$ cat src/rtl/mau_pkg.sv
// Shared types and width defaults for the load/store unit.
package mau_pkg;

   localparam int unsigned ADDR_W_DEF = 8;
   localparam int unsigned DATA_W_DEF = 8;
   localparam int unsigned RD_W_DEF   = 3;

   typedef enum logic [1:0] {
      IDLE   = 2'd0,
      ACCESS = 2'd1,
      RESP   = 2'd2
   } state_t;

   typedef struct packed {
      logic                  wr;
      logic [ADDR_W_DEF-1:0] addr;
      logic [DATA_W_DEF-1:0] wdata;
      logic [RD_W_DEF-1:0]   rd;
   } req_t;

endpackage

$ cat src/rtl/sat_counter.sv
// Up-counter that clears on reset and holds once it reaches all-ones.
module sat_counter #(
   parameter int unsigned W = 16
) (
   input  logic         clk,
   input  logic         rst,
   input  logic         en,
   output logic [W-1:0] count
);

   always_ff @(posedge clk) begin
      if (rst)
         count <= '0;
      else if (en && (count != '1))
         count <= count + 1'b1;
   end

endmodule

$ cat src/rtl/mem_access_unit.sv
// Load/store unit between execute and a 256x8 async-read/sync-write memory.
// Define MAU_FAULT_EN to report addresses above ADDR_MAX as faults.
module mem_access_unit
   import mau_pkg::*;
#(
   parameter int unsigned       ADDR_W   = ADDR_W_DEF,
   parameter int unsigned       DATA_W   = DATA_W_DEF,
   parameter int unsigned       RD_W     = RD_W_DEF,
   parameter int unsigned       CNT_W    = 16,
   parameter logic [ADDR_W-1:0] ADDR_MAX = '1
) (
   input  logic              clk,
   input  logic              rst,
   input  logic              req_valid,
   output logic              req_ready,
   input  logic              req_wr,
   input  logic [ADDR_W-1:0] req_addr,
   input  logic [DATA_W-1:0] req_wdata,
   input  logic [RD_W-1:0]   req_rd,
   output logic              resp_valid,
   input  logic              resp_ready,
   output logic              resp_wr,
   output logic [DATA_W-1:0] resp_rdata,
   output logic [RD_W-1:0]   resp_rd,
   output logic              resp_fault,
   output logic              mem_we,
   output logic [ADDR_W-1:0] mem_addr,
   output logic [DATA_W-1:0] mem_din,
   input  logic [DATA_W-1:0] mem_dout,
   output logic [CNT_W-1:0]  ld_cnt,
   output logic [CNT_W-1:0]  st_cnt
);

   state_t state;
   req_t   req_q;
   logic   accept;
   logic   fault;
   logic   in_access;

`ifdef MAU_FAULT_EN
   assign fault = (req_q.addr > ADDR_MAX);
`else
   logic unused_addr_max;
   assign unused_addr_max = ^ADDR_MAX;
   assign fault = 1'b0;
`endif

   assign req_ready = (state == IDLE) || ((state == RESP) && resp_ready);
   assign accept    = req_valid && req_ready;
   assign in_access = (state == ACCESS);

   // req_q is only reloaded on accept, so the memory port naturally holds
   // its last address/data outside ACCESS.
   assign mem_addr = req_q.addr;
   assign mem_din  = req_q.wdata;
   assign mem_we   = in_access && req_q.wr && !fault && !rst;

   always_ff @(posedge clk) begin
      if (rst) begin
         state      <= IDLE;
         req_q      <= '0;
         resp_valid <= 1'b0;
         resp_wr    <= 1'b0;
         resp_rdata <= '0;
         resp_rd    <= '0;
         resp_fault <= 1'b0;
      end else begin
         case (state)
            IDLE: begin
               if (accept) begin
                  req_q <= '{wr: req_wr, addr: req_addr, wdata: req_wdata, rd: req_rd};
                  state <= ACCESS;
               end
            end
            ACCESS: begin
               resp_valid <= 1'b1;
               resp_wr    <= req_q.wr;
               resp_rd    <= req_q.rd;
               resp_fault <= fault;
               resp_rdata <= (req_q.wr || fault) ? '0 : mem_dout;
               state      <= RESP;
            end
            RESP: begin
               if (resp_ready) begin
                  resp_valid <= 1'b0;
                  if (req_valid) begin
                     req_q <= '{wr: req_wr, addr: req_addr, wdata: req_wdata, rd: req_rd};
                     state <= ACCESS;
                  end else begin
                     state <= IDLE;
                  end
               end
            end
            default: state <= IDLE;
         endcase
      end
   end

   sat_counter #(.W(CNT_W)) u_ld_cnt (
      .clk   (clk),
      .rst   (rst),
      .en    (in_access && !req_q.wr && !fault),
      .count (ld_cnt)
   );

   sat_counter #(.W(CNT_W)) u_st_cnt (
      .clk   (clk),
      .rst   (rst),
      .en    (in_access && req_q.wr && !fault),
      .count (st_cnt)
   );

endmodule

$ cat config.mk
export PLATFORM = asap7
export DESIGN_NAME = mem_access_unit
export DESIGN_NICKNAME = d
export VERILOG_FILES = /design/src/rtl/mau_pkg.sv /design/src/rtl/sat_counter.sv /design/src/rtl/mem_access_unit.sv
export SDC_FILE = /design/constraint.sdc
export NUM_CORES = 1
export LEC_CHECK = 0
export ABC_AREA = 0
export ABC_CLOCK_PERIOD_IN_PS = 230
export BUFFER_PORTS_ARGS = -buffer_cell BUFx2_ASAP7_75t_R
export CAP_MARGIN = 20
export CORE_AREA = 2 2 11.7 11.9
export CORNER = BC
export DETAILED_ROUTE_END_ITERATION = 6
export DIE_AREA = 0 0 13.7 13.9
export PLACE_DENSITY = 0.75
export SYNTH_ARGS = -nofsm -noshare
export SYNTH_HDL_FRONTEND = slang
export SYNTH_SLANG_ARGS = --single-unit
$ cat constraint.sdc
# times in ps, capacitances in fF
create_clock -name clk -period 230 [get_ports clk]
set_input_delay 11.5 -clock clk [delete_from_list [all_inputs] [get_ports clk]]
set_output_delay 11.5 -clock clk [all_outputs]
set_load 1 [all_outputs]
After elaboration in Yosys (flattened, before gate mapping)
Cells that the tools add are included.

Register bits after elaboration: 67. Bits in writable memories: 0. Bits in read-only memories: 0. Bits in latches: 0. Memories: 0.

Add/sub/neg operators: 2. $mul: 0. Divide/modulo/power cells: 0. Bitwise logic cells: 0. Shift operators: 0. Muxes and demuxes: 11. $lt $le $gt $ge: 0. Reduce and logical (&&, ||, !) cells: 16. Equal/unequal tests: 7.

Operators with widths (number): 20-bit two-way mux (3); 20-bit one-hot mux with 2 select lines (1); 16-bit by 1-bit adder with 16-bit output (second input constant) (2); 16-bit inequality test (second input constant) (2); 8-bit two-way mux (1); 1-bit logical AND (7); 2-bit inequality test (second input constant) (3); 2-bit one-hot mux with 3 select lines (1); 2-bit two-way mux (2); 2-bit AND reduction (2); 4-bit AND reduction (1); 2-bit nonzero test (2); 2-bit by 1-bit == test with 1-bit output (second input constant) (1); 2-bit == test (second input constant) (1); 1-bit zero test (2); 2-bit zero test (1); 1-bit two-way mux (2); 1-bit one-hot mux with 2 select lines (1); 1-bit logical OR (1).

Depth between registers and ports, before layout
Gate-level depths: netlist of run 1.

Depth after elaboration: 6. Mapped depth: 7. Depth with buffers taken out: 5.

Hierarchy
Synthesis of run 1 repeated with hierarchy kept, for this count alone.

Cells, all modules: 375. Area total of the unflattened synthesis: 48.435 µm².

By module, submodules not included: sat_counter (sequential area each 4.666 µm², cells each 95, times used 2, area an instance 12.787 µm²); mem_access_unit (sequential area each 10.206 µm², cells each 185, times used 1, area an instance 22.861 µm²).

Worst setup path before layout of run 1
OpenSTA, ideal clock, no wires.

Kind: reg2reg. Start: register u_st_cnt.count[4]. End: register u_st_cnt.count[6]. Setup slack: 30.8 ps. Required time: 215.0 ps. Data arrival time: 184.1 ps. Clock period less this slack: 199.2 ps. Setup time: 15.0 ps. Cell stages (with the launch flop): 7. Path through: DFFHQNx1 > OR5x1 > OR4x1 > BUFx6f > AND3x1 > XNOR2x2 > AND2x2.

Word-level cells in the longest chain between the ends: 2.

RTL lines: start, declared (RTL line sat_counter.sv:8) `output logic [W-1:0] count`; start signal, assigned (RTL line sat_counter.sv:15) `count <= count + 1'b1;`; parallel branches: the longest is 2 deep, another holds 16-bit by 1-bit adder with 16-bit output.

Parallel ways; which one is timed is not known. A chain may end at the register's enable or synchronous reset.

Final worst setup path of run 1
Start: register u_ld_cnt.count[0]. End: register u_ld_cnt.count[10].

Word-level cells in the longest chain between the ends: 2.

RTL lines (RTL line): start, declared (sat_counter.sv:8); start signal, assigned (sat_counter.sv:15); parallel branches: the longest is 2 deep, another holds 16-bit by 1-bit adder with 16-bit output.

Parallel ways; which one is timed is not known.

==> flow_summary.ini, run 1 <==
[sta]
rsz0062_at_grt = false
fin_ws_ps = 14.2
finalCritPeriodShare_pct = 93.8
setup_viol = 0
layout_min_cycle_time_ps = 216
final_max_slew_viol_count = 0
hold_viol = 0
max_slew.worst_pin.slew_ps = 56.8
tns_ps = 0
fmax_ghz = 4.63
skew_ps = 4.40
relSlewSlack_pct = 82.2

[cells_and_area]
drive_gt1_share_pct = 50.7
antenna_cells = 0
final_cell_area_sq_um = 59.0
num-nets-final = 536
area_delta_synth_final_pct = 30.4

[setup_path]
cp_slowest_cell = DFFHQNx1
crit_arrival_ps = 251
r2r_setup_slack_ps = 14
endpoint_kind = register
slowest_delay_ps = 50
rr_startpoint = u_ld_cnt.count[0]
cp_max_fo = 8
start_kind = register
startpoint = u_ld_cnt.count[0]
required_ps = 265
path_class = reg -> reg
crit_path_cell_trace = OR4x2 > OR2x2 > OR4x1 > OR3x1 > AOI211x1

[place]
placed_area_sq_um = 52.8
gp_congestion = 0.547
pre_cts_slack_ps = 18.2
port_buffers = 94
hpwl_um = 760

[synthesis]
ys_seq_area_share_pct = 43.2
async_flop_share_pct = 0
ys_top_cells_by_area = DFFHQNx1, OA211x2, INVx1
synth_area_leader_cell = DFFHQNx1
synth-main-ff-cell = DFFHQNx1
yosysUniqueCellTypes = 33
avgSynthCellArea_sq_um = 0.127
synth_top_area_share_pct = 43.2
synthCells = 356
syn_nets = 388
yosys_warnings = 1
synth_area_sq_um = 45.3
synth.top_cells.by_count = DFFHQNx1, INVx1, BUFx2
ys_ff_latch = 67

[clock_network]
cts_tree = done
clock_latency_ps = 47
clk_path_buf_depth = 2
path_clk_slew_ps = 25
htreeDepth = 3
post-cts-setup-buffers = 0
cts_num_sinks = 67
cts_buffers = 9
root_buffer = BUFx2

[floorplanning]
die_y_um = 13.9
start_util_pct = 48.5
core_area_sq_um = 93.4
die_w_um = 13.7
ios = 96
die-area_sq_um = 190
rows = 36

[drt]
wire_per_inst_um = 1.79
vias = 3622
drtPass1Iterations = 2
antenna_left = 0
vias_per_cell = 6.23
wl_mm = 1.04
drc_errors = 0
first_iter_violations = 92

[worst_hold_path]
hold_path.class = in -> reg
hp-start = rst

[pwr]
p_leak_uw = 0.0363
ir_worst_vdd_mv = 4.92
p_total_uw = 925
power_density_nw_per_um2 = 15700

[global_route]
grt_max_degree = 32
grt_pass1_vias = 3480
grt_overflow = 0
grt_pass1_wl_mm = 1.67
groute.usage.overall_pct = 6.55

[outcome]
status = completed

[run]
maxCapViolCount = 0
where the power goes:
part           total [uW]  internal [uW]  switching (uW)  leakage [uW]
clock network         320            157             163       0.00129
logic                 138           77.6            60.5        0.0241
registers             467            459            7.71        0.0109
total                 925            693             231        0.0363
critical path, delay by kind of cell (launching register included):
kind	cells	cell delay, ps
AO/OA/AOI/OAI	1	11
AND/OR/NAND/NOR	4	142
flip-flops	1	50
metrics by stage:
| step | utilization, % | hold slack [ps] | cells |
|---|---|---|---|
| after floorplan | - | 19.2 | 356 |
| after global placement | 56.5 | 33.7 | 502 |
| after detailed placement | 56.5 | 33.9 | 502 |
| after CTS | 63.2 | 5.17 | 581 |
| after global routing | 63.2 | 4.52 | 581 |
| final | 63.2 | 5.76 | 581 |
path summary, 6_finish.rpt:
path / end / depth (start not counted)
setup / recovery: u_ld_cnt.count[10] / 5
hold / removal: u_st_cnt.count[0] / 4
setup reg to reg: u_ld_cnt.count[10] / 5
hold reg to reg: u_st_cnt.count[15] / 1
state kept, by name, indices dropped and copies added (netlist names):
name,cells
u_st_cnt.count,16
mem_din,8
resp_rdata,8
mem_addr,8
state,2
resp_wr,1
u_ld_cnt.count,16
resp_rd,3
resp_valid,1
req_q,4
layer usage:
metal | GRT usage [%] | wire, um | vias up
M1 | - | - | 1464
M3 | 12.6 | 476 | 243
M2 | 13.3 | 389 | 1862
M5 | 2.36 | 45 | 0
M6 | 0 | 0 | 0
M4 | 3.88 | 130 | 53
M7 | 0 | 0 | -
layout by cell type, fill, tap and decap left out, drive strengths merged, types with 10 or more instances in the layout:
cell and instances:
OR3 10, AO21 26, BUF 185, NAND2 12, INV 69, AND3 17
OR4 10, AND2 19, DFFHQN 67, OA211 28
timing repair:
action / in CTS / in global routing
hold endpoints to repair: 39 / 0
hold buffers: 63 / 0
gates resized for setup: 0 / 0
endpoints found under the setup margin: 0 / 0
cell type report:
class	instances	area, sq um
fillers	502	34.4
multi-input cells	187	20.1
flip-flops and latches	67	19.5
repair buffers	171	12.7
inverters	67	2.93
well taps	72	2.10
clock buffers	14	1.50
clock inverters	2	0.175
tie cells	1	0.0437
cells by family (layout without fill, tap and decap cells):
group | count (synthesis) | count (layout) | synth area share [%]
buf+inv | 101 | 254 | 12.4
simple gates | 95 | 95 | 20.8
compound gates | 84 | 84 | 20.6
flops | 67 | 67 | 43.2
xor+xnor | 8 | 8 | 2.90
other cells | 1 | 1 | 0.0966
(Power assumes the default switching activity.)
==> inputs of run 2 (changes only) <==
PLACE_DENSITY = 0.85   (was 0.75)
==> flow_summary.ini, run 2 (synthesized netlist as in run 1, its figures left out) <==
[sta]
skew_ps = 3.89
relSlewSlack_pct = 80.7
final_max_slew_viol_count = 0
finalCritPeriodShare_pct = 94.6
setup_viol = 0
hold_viol = 0
fmax_ghz = 4.60
fin_ws_ps = 12.5
layout_min_cycle_time_ps = 217
max_slew.worst_pin.slew_ps = 61.9
rsz0062_at_grt = false
tns_ps = 0

[floorplanning]
die_y_um = 13.9
die-area_sq_um = 190
start_util_pct = 48.5
rows = 36
ios = 96
die_w_um = 13.7
core_area_sq_um = 93.4

[outcome]
status = completed

[cells_and_area]
antenna_cells = 0
top_regs = u_ld_cnt.count (16), u_st_cnt.count (16)
final_util_pct = 63.4
area_delta_synth_final_pct = 30.9
seq_area_sq_um = 19.5
fillers = 468
drive_gt1_share_pct = 50.5
multi_input_area_sq_um = 20.1
layout_common_cells = BUFx2, INVx1, DFFHQNx1, OA211x2, AO21x1
num-nets-final = 534
final_common_cell = BUFx2

[drt]
first_iter_violations = 117
drc_errors = 0
vias_per_cell = 6.31
wire_per_inst_um = 1.84
drtPass1Iterations = 4
antenna_left = 0
wl_mm = 1.07
vias = 3651

[setup_path]
path_class = reg -> reg
endpoint_kind = register
crit_arrival_ps = 251
required_ps = 263
cp_max_fo = 8
start_kind = register

[clock_network]
htreeDepth = 3
cts_resized = 0
cts_tree = done
clock_latency_ps = 46
path_clk_slew_ps = 25
cts_num_sinks = 67
root_buffer = BUFx2
clk_path_buf_depth = 2
cts_buffers = 9

[worst_hold_path]
hold_path.class = in -> reg

[global_route]
grt_pass1_vias = 3537
grt_overflow = 0
groute.usage.overall_pct = 6.82
grt_pass1_wl_mm = 1.71
grt_max_degree = 33

[pwr]
p_leak_uw = 0.0365
ir_worst_vdd_mv = 5.85
power_density_nw_per_um2 = 16500

[place]
pre_cts_slack_ps = 17.2
gp_congestion = 0.557
port_buffers = 94
hpwl_um = 773

[run]
maxCapViolCount = 0
run 2: changes by cell type in the layout (fill, tap and decap cells not counted):
| cell | delta |
|---|---|
| BUFx3 | -2 |
| BUFx4f | +1 |
| INVx5 | -1 |
| BUFx24 | +1 |
| BUFx2 | -1 |
run 2: final timing paths:
check	start	end	slack, ps	depth (start not counted)
hold reg to reg	u_st_cnt.count[15]	u_st_cnt.count[15]	40	1
setup reg to reg	u_st_cnt.count[3]	u_st_cnt.count[11]	13	5
setup / recovery	u_st_cnt.count[3]	u_st_cnt.count[11]	13	5
hold / removal	rst	u_st_cnt.count[5]	5	4
run 2: metrics by stage:
stage          power (uW)  instances  hold WS [ps]  area [sq um]
2_1_floorplan         572        356          19.2          45.3
3_3_place_gp          596        500          33.7          52.6
3_5_place_dp          597        500          34.0          52.6
4_1_cts               982        579          3.01          59.3
5_1_grt              1000        579          2.92          59.3
6_report              980        579          5.05          59.3
run 2: per-layer routing:
| layer | routed length, um | global-route usage (%) | up-vias |
|---|---|---|---|
| M4 | 131 | 3.88 | 59 |
| M2 | 373 | 13.0 | 1876 |
| M7 | 0 | 0 | - |
| M3 | 520 | 14.0 | 256 |
| M5 | 42 | 2.40 | 0 |
| M6 | 0 | 0 | 0 |
| M1 | - | - | 1460 |
run 2: cell type report:
class	count	area share, %
well taps	72	3.54
clock inverters	1	0.123
repair buffers	169	21.1
flip-flops and latches	67	33.0
tie cells	1	0.0738
multi-input cells	187	33.9
clock buffers	15	3.35
inverters	67	4.95
run 2: report_power, final:
group          switching [uW]  internal [uW]  total [uW]
combinational            60.7           77.0         138
sequential               8.45            459         467
clock                     160            215         375
run 2: critical path, stage by stage (launching register included):
cell and delay, ps:
DFFHQNx1 47, OR5x1 42, OR4x1 49, AND5x1 38, AND3x1 18, AOI211x1 10
run 2: what timing repair did:
action                                  4_1_cts  5_1_grt
hold buffers                                 63        0
setup buffers                                 0        0
endpoints found under the hold margin        39        0
endpoints found under the setup margin        0        0
==> inputs of run 3 (changes only) <==
CAP_MARGIN = unset   (was 20)
HOLD_SLACK_MARGIN = 15.0   (was unset)
==> flow_summary.ini, run 3 (synthesized netlist as in run 1, its figures left out) <==
[clock_network]
clock_latency_ps = 45
htreeDepth = 3
holdBufCountCts = 94
root_buffer = BUFx2
path_clk_slew_ps = 26
cts_resized = 0
clk_path_buf_depth = 2
cts_tree = done
post-cts-setup-buffers = 0
cts_buffers = 9
cts_num_sinks = 67

[setup_path]
cp_slowest_cell = DFFHQNx1
path_buf_inv = 0
start_kind = register
r2r_setup_slack_ps = 11
r2r_end = u_ld_cnt.count[10]
worstRegToRegCells = 5
crit_path_cell_trace = OR4x2 > OR2x2 > OR4x1 > OR3x1 > AOI211x1
endpoint_kind = register
cp_max_fo = 8
rr_startpoint = u_ld_cnt.count[1]
required_ps = 263
slowest_delay_ps = 51
crit_arrival_ps = 252
path_class = reg -> reg
startpoint = u_ld_cnt.count[1]
cp_top_family = simple AND/OR/NAND/NOR gates

[worst_hold_path]
whs_path_depth = 5
hold_path.class = in -> reg
hp-start = req_addr[0]
worstHoldEndpoint = mem_addr[0]

[global_route]
grt_pass1_wl_mm = 1.82
grt_overflow = 0
grt_pass1_vias = 3756
grt_max_degree = 33
groute.usage.overall_pct = 7.19

[drt]
wl_mm = 1.13
antenna_left = 0
vias = 3806
drc_errors = 0
wire_per_inst_um = 1.84
first_iter_violations = 80
drtPass1Iterations = 4
vias_per_cell = 6.24

[cells_and_area]
drive_gt1_share_pct = 53.3
area_delta_synth_final_pct = 35.9
final_common_cell = BUFx2
antenna_cells = 0
top_regs = u_ld_cnt.count (16), u_st_cnt.count (16)
fillers = 470
layout_common_cells = BUFx2, INVx1, DFFHQNx1, OA211x2, AO21x1
num-nets-final = 565

[sta]
fmax_ghz = 4.57
setup_viol = 0
max_slew.worst_pin.slew_ps = 56.7
relSlewSlack_pct = 82.3
hold_viol = 0
finalCritPeriodShare_pct = 95.1
skew_ps = 3.40
rsz0062_at_grt = false
tns_ps = 0
layout_min_cycle_time_ps = 219
final_max_slew_viol_count = 0
fin_ws_ps = 11.2

[place]
gp_congestion = 0.557
port_buffers = 94
pre_cts_slack_ps = 17.2
hpwl_um = 773

[floorplanning]
die_w_um = 13.7
rows = 36
core_area_sq_um = 93.4
die_y_um = 13.9
ios = 96
die-area_sq_um = 190
start_util_pct = 48.5

[pwr]
power_density_nw_per_um2 = 16300
p_leak_uw = 0.0381
ir_worst_vdd_mv = 6.33

[run]
maxCapViolCount = 0

[outcome]
status = completed
-- run 3: changes by cell type in the layout (fill, tap and decap cells not counted), sizes merged --
cell | previous run | this run
BUF | 184 | 215
-- run 3: metrics by stage --
step	utilization, %	instances	power (uW)	hold WS, ps	area (sq um)
after floorplan	-	356	572	19.2	45.3
final	65.8	610	1000	19.7	61.5
after CTS	65.8	610	998	17.1	61.5
after detailed placement	56.3	500	597	34.0	52.6
after global routing	65.8	610	1020	16.2	61.5
after global placement	56.3	500	596	33.7	52.6
-- run 3: where the power goes --
part | leakage [uW] | total (uW) | switching (uW) | internal (uW)
Sequential | 0.0109 | 467 | 8.50 | 459
Clock | 0.00171 | 377 | 162 | 215
Combinational | 0.0255 | 155 | 65.8 | 89.5
-- run 3: layout make-up --
cell class	count	area, sq um	area share [%]
inverter	67	2.93	4.76
timing repair buffer	200	14.8	24.0
tap	72	2.10	3.41
multi-input combinational	187	20.1	32.7
clock inverter	1	0.0729	0.119
sequential	67	19.5	31.8
clock buffer	15	1.98	3.22
tie	1	0.0437	0.0711
-- run 3: metal layers --
metal  track usage, %  part of all wire [%]  routed length [um]
M3               14.9                    49                 552
M6                  0                     0                   0
M5               2.81                   4.4                  50
M2               13.4                    34                 385
M4               4.00                    12                 137
M7                  0                     0                   0
-- run 3: worst register-to-register path, delay by kind of cell (launching register included) --
kind | cells | stage delay, ps
compound gates | 1 | 11
simple gates | 4 | 145
flops | 1 | 51
-- run 3: worst max path at each step --
stage / to / slack, ps / cells after the start
6_report: u_ld_cnt.count[10] / 11 / 5
5_1_grt: u_ld_cnt.count[10] / 5 / 5
4_1_cts: u_ld_cnt.count[10] / 12 / 5
3_5_place_dp: u_st_cnt.count[8] / 17 / 5
3_3_place_gp: u_st_cnt.count[14] / 21 / 5
2_1_floorplan: u_st_cnt.count[6] / 31 / 6
